**src/rtl/wb_port_arb.sv**
```systemverilog
// wb_port_arb: arbitrates the single register-file write port between the
// in-order pipeline writeback and buffered out-of-order MDU results. MDU
// results are held in a small circular FIFO and drained into idle port
// cycles. A starvation counter forces a drain by stalling the pipeline.
module wb_port_arb #(
   parameter int FIFO_DEPTH = 2,
   parameter int STARVE_MAX = 8
) (
   input  logic        clk_i,
   input  logic        rst_i,
   input  logic        pipe_valid_i,
   input  logic        pipe_wen_i,
   input  logic [4:0]  pipe_rd_i,
   input  logic [31:0] pipe_wdata_i,
   output logic        pipe_stall_o,
   input  logic        mdu_valid_i,
   input  logic [4:0]  mdu_rd_i,
   input  logic [31:0] mdu_wdata_i,
   output logic        mdu_ready_o,
   output logic        rf_we_o,
   output logic [4:0]  rf_waddr_o,
   output logic [31:0] rf_wdata_o
);

   localparam int AW = (FIFO_DEPTH > 1) ? $clog2(FIFO_DEPTH) : 1;
   localparam int CW = AW + 1;
   localparam int SW = $clog2(STARVE_MAX + 1);

   typedef enum logic {PIPE_PRI, MDU_FORCE} state_e;

   typedef struct packed {
      logic [4:0]  rd;
      logic [31:0] data;
   } ent_t;

   state_e          state_q, state_d;
   logic [CW-1:0]   count_q, count_d;
   logic [AW-1:0]   wr_ptr_q, wr_ptr_d, rd_ptr_q, rd_ptr_d;
   logic [SW-1:0]   starve_q, starve_d;
   logic            rf_we_q, rf_we_d;
   logic [4:0]      rf_waddr_q, rf_waddr_d;
   logic [31:0]     rf_wdata_q, rf_wdata_d;
   ent_t            mem_q [FIFO_DEPTH];
   ent_t            head;
   logic            pipe_req, push, pop, grant_pipe;

   // Both handshake outputs come straight from registered state so no input
   // can reach them combinationally.
   assign pipe_stall_o = (state_q == MDU_FORCE);
   assign mdu_ready_o  = (count_q < CW'(FIFO_DEPTH));
   assign rf_we_o      = rf_we_q;
   assign rf_waddr_o   = rf_waddr_q;
   assign rf_wdata_o   = rf_wdata_q;
   assign head         = mem_q[rd_ptr_q];

   // Grant selection, FIFO bookkeeping, starvation tracking and next state.
   always_comb begin
      pipe_req   = pipe_valid_i & pipe_wen_i;
      push       = mdu_valid_i & mdu_ready_o;
      pop        = 1'b0;
      grant_pipe = 1'b0;
      state_d    = state_q;
      rf_we_d    = 1'b0;
      rf_waddr_d = rf_waddr_q;
      rf_wdata_d = rf_wdata_q;

      if (state_q == PIPE_PRI) begin
         if (pipe_req) grant_pipe = 1'b1;
         else          pop = (count_q != '0);
      end else begin
         // Forced drain: the held pipe request is left untouched.
         pop = (count_q != '0);
      end

      count_d  = count_q + CW'(push) - CW'(pop);
      wr_ptr_d = wr_ptr_q + AW'(push);
      rd_ptr_d = rd_ptr_q + AW'(pop);

      if (pop || count_q == '0 || state_q == MDU_FORCE)
         starve_d = '0;
      else if (starve_q != SW'(STARVE_MAX))
         starve_d = starve_q + SW'(1);
      else
         starve_d = starve_q;

      case (state_q)
         PIPE_PRI:
            if (count_d == CW'(FIFO_DEPTH) || starve_d == SW'(STARVE_MAX))
               state_d = MDU_FORCE;
         MDU_FORCE:
            if (count_d == '0) state_d = PIPE_PRI;
         default: state_d = PIPE_PRI;
      endcase

      // x0 writes occupy the port but never raise the enable.
      if (grant_pipe) begin
         rf_we_d    = (pipe_rd_i != 5'd0);
         rf_waddr_d = pipe_rd_i;
         rf_wdata_d = pipe_wdata_i;
      end else if (pop) begin
         rf_we_d    = (head.rd != 5'd0);
         rf_waddr_d = head.rd;
         rf_wdata_d = head.data;
      end
   end

   // Control state and registered write-port outputs.
   always_ff @(posedge clk_i or posedge rst_i) begin
      if (rst_i) begin
         state_q    <= PIPE_PRI;
         count_q    <= '0;
         wr_ptr_q   <= '0;
         rd_ptr_q   <= '0;
         starve_q   <= '0;
         rf_we_q    <= 1'b0;
         rf_waddr_q <= '0;
         rf_wdata_q <= '0;
      end else begin
         state_q    <= state_d;
         count_q    <= count_d;
         wr_ptr_q   <= wr_ptr_d;
         rd_ptr_q   <= rd_ptr_d;
         starve_q   <= starve_d;
         rf_we_q    <= rf_we_d;
         rf_waddr_q <= rf_waddr_d;
         rf_wdata_q <= rf_wdata_d;
      end
   end

   // FIFO storage; stale contents are harmless since count gates every read.
   always_ff @(posedge clk_i) begin
      if (push) mem_q[wr_ptr_q] <= '{rd: mdu_rd_i, data: mdu_wdata_i};
   end

endmodule

```
**config.mk**
```make
export PLATFORM = ihp-sg13g2
export DESIGN_NAME = wb_port_arb
export DESIGN_NICKNAME = d
export VERILOG_FILES = /design/src/rtl/wb_port_arb.sv
export SDC_FILE = /design/constraint.sdc
export NUM_CORES = 1
export LEC_CHECK = 0
export BUFFER_PORTS_ARGS = -buffer_cell sg13g2_buf_2
export CORE_UTILIZATION = 32
export CTS_BUF_LIST = sg13g2_buf_4
export DETAILED_ROUTE_END_ITERATION = 10
export HOLD_SLACK_MARGIN = 0.05
export PLACE_DENSITY = 0.51
export SYNTH_ARGS = -nofsm -noshare
export SYNTH_HDL_FRONTEND = slang
export SYNTH_SLANG_ARGS = --single-unit
```
**constraint.sdc**
```tcl
create_clock -name clk_i -period 1.3 [get_ports clk_i]
set_input_delay 0.195 -clock clk_i [delete_from_list [all_inputs] [get_ports clk_i]]
set_output_delay 0.195 -clock clk_i [all_outputs]
set_load 0.02 [all_outputs]
```
==> summary.txt, run 1 <==
Layout
  – Area of the multi-input gates: 0.00374 sq mm
  – ANT cells: 0
  – Filler cell count: 1911
  – Commonest cells after routing, fill and taps aside: 135 x buf_2, 121 x dfrbpq_1, 112 x mux2_1
  – FF+latch area: 0.00593 sq mm
  – Non-Filler Instances: between 800 and 900
  – Most common cell after layout, fill and taps aside: buf_2
  – Layout cell share with drive strength beyond 1: 24.1%
  – Nets: 891
  – Final core utilization: 43.5%
  – Layout area overhead: 33.6%

Detailed routing
  – DR WL/cell: 25.0 um
  – Drt pass-1 iters: 4
  – DR vias/cell: 5.14
  – DR WL Metal3: 9.26 mm
  – Metal2 WL: around 11 mm
  – Metal4 Wirelength: 67 um
  – 1st-iter DRT viols: 134
  – Total number of vias: between 4000 and 5000
  – DRC: 0
  – Routed Antenna Nets: 0
  – Routed wire length: 20.4 mm

Run status
  – Violated checks: max-fanout violations
  – Status: finished, violations left

Setup path
  – CP Buf/Inv Count: 3
  – Slowest stage cell, crit path: dfrbpq_1
  – Worst Path Arrival: 1.40 ns
  – Worst r2r path cells: 5
  – Worst path top cell family by delay: buffers and inverters
  – Reg2reg start: pipe_stall_o$_DFF_PP0_
  – Slowest stage delay, CP: between 0.2 and 0.25 ns
  – CP cell instances: nand3b_1, buf_2, buf_4, buf_1, mux2_1
  – R2R setup slack: ~0.17 ns
  – WS Path Type: reg2reg
  – CP required: 1.57 ns
  – Setup crit end kind: flop
  – Reg-to-Reg End: rf_wdata_o[3]$_DFFE_PP0P_
  – Worst Setup SP: pipe_stall_o$_DFF_PP0_
  – Startpoint Class: flop
  – CP max FO: 8

Clocking
  – Clock Sinks: 121
  – CTS Buf Count: 49
  – CTS tree: built
  – CTS root buffer: buf_4
  – Worst-path clk slew: 0.03 ns
  – # Post-CTS Setup Buffers: 0
  – Clock Latency Late Sink: 0.39 ns
  – Worst-case clock buffer depth: 3
  – H-tree levels: 5

Placed design
  – Placed Cells: just under 700
  – RePlAce Congestion: 0.509
  – HPWL Detailed: 15.4 mm
  – Pre-CTS setup slack: around 0.015 ns
  – Port bufs: 118

Floorplanning
  – Starting Density: between 30% and 40%
  – Tapcells: 0
  – Die width: 215 um
  – Die Y: 215 um
  – Std-Cell Rows: 47
  – Core footprint: 0.0319 sq mm
  – Die ar.: 0.0463 sq mm
  – Boundary Pins: 119

Power
  – Worst IR drop on VDD: 11.5 mV
  – Logic pwr share: 29.4%
  – Sequential power share: between 50 and 60%
  – Sw Pwr: 3570 uW
  – Internal power: 11300 uW
  – Switching Share: roughly 24%
  – Clock Power Share: 16.2%
  – Power per cell area: 1070 mW/mm^2
  – Leak: 1.22 uW

Timing
  – Hold Violations, Final: 0
  – Pins Over Slew Limit: 0
  – Worst setup margin: 0.167 ns
  – Slew margin rel.: between 90% and 100%
  – Final Critical Period: 1.13 ns
  – Final setup TNS: 0 ns
  – Clock skew: 0.00809 ns
  – Setup-failing EPs final: 0
  – RSZ-0062 raised after global routing: false
  – Worst slew pin tran: between 0.2 and 0.25 ns
  – Fmax: around 0.88 GHz
  – Final period util: 87.2%
  – Max-fanout violation count: 1

Logic synthesis
  – Synth cell types: 24
  – Number of synthesized register bits: approximately 120
  – Synth top area cells: dfrbpq_1 57%, mux2_1 20%, buf_8 4.1%
  – Post-Syn Area: 0.0104 sq mm
  – Syn Inst Count: between 400 and 500
  – Post-synthesis sequential area ratio: 57.1%
  – Largest area contributor in the synthesized netlist: dfrbpq_1
  – Ys Warns: 1
  – Avg Synthesized Cell Area: 22.5 sq um
  – Post-synth top area share: 57.1%

Global route
  – Gr ovfl total: 0
  – GR Util All Layers: 6.05%
  – Initial antenna violation count: 0
  – Largest net degree at the start of global routing: 17
  – Vias in the first global route: 4797
  – Global-route wire length before repair: 31.9 mm

Hold path
  – Hold_sp: pipe_wen_i
  – HP Class: in2reg
  – WHS Endpoint: pipe_stall_o$_DFF_PP0_
  – Hold depth: 5

Run
  – Max Cap Viol: 0
## Yosys cell counts (all sizes together)
library cell and count:
a21o 2, a21oi 39, a22oi 2, buf 32, dfrbpq 121, inv 7
mux2 112, nand2 40, nand3 2, nand3b 1, nor2 7, nor2b 38
nor3 5, nor4 5, o21ai 42, tiehi 1, xnor2 4, xor2 2
## area by class of cell
type                            count  share of cell area [%]
Clock buffer                       49                    5.12
Clock inverter                      7                   0.275
Tie cell                           74                    3.87
Timing Repair Buffer              258                    20.8
Multi-Input combinational cell    301                    26.9
Sequential cell                   121                    42.7
Inverter                            7                   0.314
## power by group through the flow
stage | Clock (uW) | Combinational [uW] | Sequential, uW
floorplan | 0 | 3140 | 8280
global placement | 0 | 4210 | 8110
detailed placement | 0 | 4280 | 8160
CTS | 2460 | 4440 | 8110
global route | 2660 | 4810 | 8240
finish | 2410 | 4360 | 8090
## flip-flops by register name, summed over array words and instances (netlist names)
signal,cells
starve_q,4
wr_ptr_q,1
rf_wdata_o,32
mem_q,74
pipe_stall_o,1
rf_waddr_o,5
rf_we_o,1
rd_ptr_q,1
count_q,2
## logic make-up after synthesis
group	Yosys count	share of synthesized area (%)
flip-flops	121	57.1
multiplexers	112	19.6
AND/OR/NAND/NOR	98	8.03
AO/OA/AOI/OAI	85	7.53
buffers and inverters	39	6.90
XOR/XNOR	6	0.838
other	1	0.0699
## worst register-to-register path, delay by kind of cell (launching register included)
family | cells | stage delay, ns
simple gates | 1 | 0.10
flops | 1 | 0.22
mux | 1 | 0.21
buf+inv | 3 | 0.50
## worst max path at each step
stage                                      end  cells past startpoint  slack (ns)
detailed placement   rf_wdata_o[0]$_DFFE_PP0P_                      6        0.02
finish               rf_wdata_o[3]$_DFFE_PP0P_                      5        0.17
global placement    rf_wdata_o[16]$_DFFE_PP0P_                      5        0.23
floorplan                 count_q[0]$_DFF_PP0_                      1        0.08
global route         rf_wdata_o[1]$_DFFE_PP0P_                      5        0.06
CTS                  rf_wdata_o[3]$_DFFE_PP0P_                      5       0.004
## stage by stage
| stage | instance area, sq um | hold WS, ns | total power, uW |
|---|---|---|---|
| floorplan | 10900 | 0.281 | 11400 |
| global placement | 11900 | 0.293 | 12300 |
| detailed placement | 11900 | 0.308 | 12400 |
| CTS | 13900 | 0.0749 | 15000 |
| global route | 13900 | 0.0800 | 15700 |
| finish | 13900 | 0.102 | 14900 |
## per-layer routing
layer,share of wire (%),GRT usage [%],vias to the layer above
Metal5,0,0,-
Metal4,0.33,0,0
Metal1,-,-,2337
Metal2,54,14.6,1837
Metal3,45,10.0,25
## timing repair
action / in CTS / in global routing
resized for setup: 0 / 1
endpoints found under the setup margin: 0 / 6
hold buffers: 75 / 0
hold endpoints to repair: 114 / 0
(Power assumes the default switching activity.)
==> inputs of run 2 (changes only) <==
--- a/config.mk
+++ b/config.mk
@@ -10,7 +10,7 @@
 export CTS_BUF_LIST = sg13g2_buf_4
 export DETAILED_ROUTE_END_ITERATION = 10
 export HOLD_SLACK_MARGIN = 0.05
-export PLACE_DENSITY = 0.51
+export PLACE_DENSITY = 0.61
 export SYNTH_ARGS = -nofsm -noshare
 export SYNTH_HDL_FRONTEND = slang
 export SYNTH_SLANG_ARGS = --single-unit
==> run 2 against run 1 <==
The flow still finishes with violations (max-fanout violations); total power grew 1.5%; cell count fell by 0.86%; setup slack got worse by 0.032 ns; via count rose by 2.3%; register-to-register slack worse by 0.03 ns; first-iteration DRC count increased by 5.2%; critical path type unchanged; critical endpoint is now rf_wdata_o[4]$_DFFE_PP0P_; cell area grew 0.61%; clock power is essentially flat; fmax decreased by 2.8%; highest routed layer unchanged; die area stayed put.
==> summary.txt, run 2 (same netlist as run 1, synthesis figures left out) <==
Clocking
  – Clock Latency Late Sink: 0.39 ns (about the same)
  – H-tree levels: 5 (unchanged)
  – Worst-path clk slew: 0.04 ns (about the same)
  – Worst-case clock buffer depth: 3 (unchanged)
  – Clock Sinks: 121 (unchanged)
  – Post-cts sizing count: 0 (unchanged)
  – CTS tree: built
  – # Post-CTS Setup Buffers: 0 (unchanged)
  – CTS Buf Count: 49 (unchanged)
  – CTS root buffer: buf_4

Timing
  – Max-fanout violation count: 1 (unchanged)
  – Pins Over Slew Limit: 0 (unchanged)
  – Worst hold slack: 0.127 ns (+0.0242 ns)
  – Clock skew: 0.00870 ns (+0.000609 ns)
  – Final period util: 89.6% (+2.5 points)
  – Fmax: 0.858 GHz (-2.8%)
  – Slew margin rel.: 89.9% (-0.22 points)
  – Hold Violations, Final: 0 (unchanged)
  – RSZ-0062 raised after global routing: false
  – Worst slew pin tran: 0.253 ns (+0.00542 ns)
  – Final Critical Period: 1.17 ns (+0.0321 ns)
  – Final setup TNS: 0 ns (unchanged)
  – Setup-failing EPs final: 0 (unchanged)

Floorplanning
  – Starting Density: 32.6% (unchanged)
  – Tapcells: 0 (unchanged)
  – Std-Cell Rows: 47 (unchanged)
  – Die Y: 215 um (unchanged)
  – Core footprint: 0.0319 sq mm (unchanged)
  – Boundary Pins: 119 (unchanged)
  – Die width: 215 um (unchanged)
  – Die ar.: 0.0463 sq mm (unchanged)

Layout
  – Non-Filler Instances: 810 (-0.86%)
  – Area of the multi-input gates: 0.00374 sq mm (unchanged)
  – FF+latch area: 0.00593 sq mm (unchanged)
  – Layout area overhead: 34.4%
  – Post-Layout Inst Area: 0.0140 sq mm (+0.61%)
  – ANT cells: 0 (unchanged)
  – Filler cell count: 1885 (-1.4%)
  – Max FFs per register: 74 (unchanged)
  – Top reg by flops: mem_q
  – Commonest cells after routing, fill and taps aside: 132 x buf_2, 121 x dfrbpq_1, 112 x mux2_1
  – Layout cell share with drive strength beyond 1: 25.4% (+1.3 points)
  – Most common cell after layout, fill and taps aside: buf_2
  – Nets: 884 (-0.79%)

Detailed routing
  – Routed Antenna Nets: 0 (unchanged)
  – DR WL/cell: 25.7 um (+2.7%)
  – Routed wire length: 20.8 mm (+1.8%)
  – Drt pass-1 iters: 4 (unchanged)
  – Total number of vias: 4294 (+2.3%)
  – DR vias/cell: 5.30 (+3.1%)
  – 1st-iter DRT viols: 141 (+5.2%)
  – DRC: 0 (unchanged)

Global route
  – Largest net degree at the start of global routing: 17 (unchanged)
  – Vias in the first global route: 4685 (-2.3%)
  – Initial antenna violation count: 0 (unchanged)
  – Global-route wire length before repair: 32.0 mm (+0.40%)
  – Gr ovfl total: 0 (unchanged)
  – GR Util All Layers: 6.11% (+0.067 points)

Setup path
  – CP cell instances: buf_8, buf_8, buf_1, a21oi_1, o21ai_1, mux2_1
  – Cell mode on critical path: buf_8
  – Startpoint Class: flop
  – Setup crit end kind: flop
  – CP required: 1.57 ns (about the same)
  – WS Path Type: reg2reg
  – Worst Path Arrival: 1.43 ns (+0.03 ns)
  – Slowest stage cell, crit path: dfrbpq_1
  – CP max FO: 8 (unchanged)
  – Slowest stage delay, CP: 0.28 ns (+0.06 ns)

Power
  – Worst IR drop on VDD: 13.4 mV (+17%)
  – Internal power: 11400 uW (+1.3%)
  – Clock Power Share: 16.0% (-0.2 points)
  – Logic pwr share: 30.1% (+0.7 points)
  – Sequential power share: 53.8% (-0.6 points)
  – Switching Share: 24.1% (+0.13 points)
  – Sw Pwr: 3640 uW (+2.0%)
  – Leak: 1.22 uW (+0.21%)
  – Power per cell area: 1080 mW/mm^2 (+0.85%)

Run status
  – Status: finished, violations left
  – Violated checks: max-fanout violations

Run
  – Max Cap Viol: 0 (unchanged)

Placed design
  – Placed Cells: 679 (-1.0%)
  – RePlAce Congestion: 0.510 (about the same)
  – HPWL Detailed: 15.5 mm (+1.0%)
  – Port bufs: 118 (unchanged)
  – DP Area: 0.0120 sq mm (+0.73%)

Hold path
  – HP Class: in2reg
## run 2: cell types whose count changed in the layout (fill, tap and decap cells not counted)
cell   delta
buf_4     +6
buf_1    -16
buf_2     -3
buf_8     +6
## run 2: power by group through the flow
stage                     Sequential, uW  Clock, uW  Combinational [uW]
after floorplan                     8280          0                3140
after global placement              8130          0                4350
after detailed placement            8190          0                4430
after CTS                           8140       2460                4590
after global routing                8260       2670                4970
final                               8110       2420                4550
## run 2: worst paths after layout
path / from / endpoint / slack, ns / cells after the start
min in group asynchronous: rst_i / rf_wdata_o[18]$_DFFE_PP0P_ / 0.16 / 3
worst min register to register: wr_ptr_q$_DFF_PP0_ / wr_ptr_q$_DFF_PP0_ / 0.31 / 1
worst min-delay path: pipe_wen_i / pipe_stall_o$_DFF_PP0_ / 0.13 / 5
max in group asynchronous: rst_i / count_q[0]$_DFF_PP0_ / 0.81 / 4
worst max register to register: rd_ptr_q$_DFF_PP0_ / rf_wdata_o[4]$_DFFE_PP0P_ / 0.13 / 6
worst max-delay path: rd_ptr_q$_DFF_PP0_ / rf_wdata_o[4]$_DFFE_PP0P_ / 0.13 / 6
## run 2: layout make-up
class / instances / share of cell area, %
clock buffer: 49 / 5.09
clock inverter: 7 / 0.273
inverter: 7 / 0.312
multi-input combinational: 301 / 26.8
sequential: 121 / 42.5
tie: 74 / 3.85
timing repair buffer: 251 / 21.3
## run 2: repair_timing
item                                    in CTS  in global routing
hold endpoints to repair                   113                  0
endpoints found under the setup margin       0                  0
hold buffers                                75                  0
## run 2: through the flow
step | setup slack [ns] | utilization [%] | power [uW]
2_1_floorplan | 0.0760 | - | 11400
3_3_place_gp | 0.243 | 37.6 | 12500
3_5_place_dp | 0.177 | 37.6 | 12600
4_1_cts | 0.148 | 43.8 | 15200
5_1_grt | 0.0781 | 43.8 | 15900
6_report | 0.135 | 43.8 | 15100
## run 2: routing by layer
metal / routed length [um] / up-vias / GRT usage [%]
Metal5: 0 / - / 0
Metal4: 210 / 0 / 0
Metal2: 11600 / 1932 / 15.2
Metal3: 9000 / 43 / 9.77
Metal1: - / 2319 / -
## run 2: worst max-delay path, delay by kind of cell, from the launching register on
| family | cells | cell delay (ns) |
|---|---|---|
| mux | 1 | 0.13 |
| buf+inv | 3 | 0.36 |
| compound gates | 2 | 0.27 |
| flops | 1 | 0.28 |
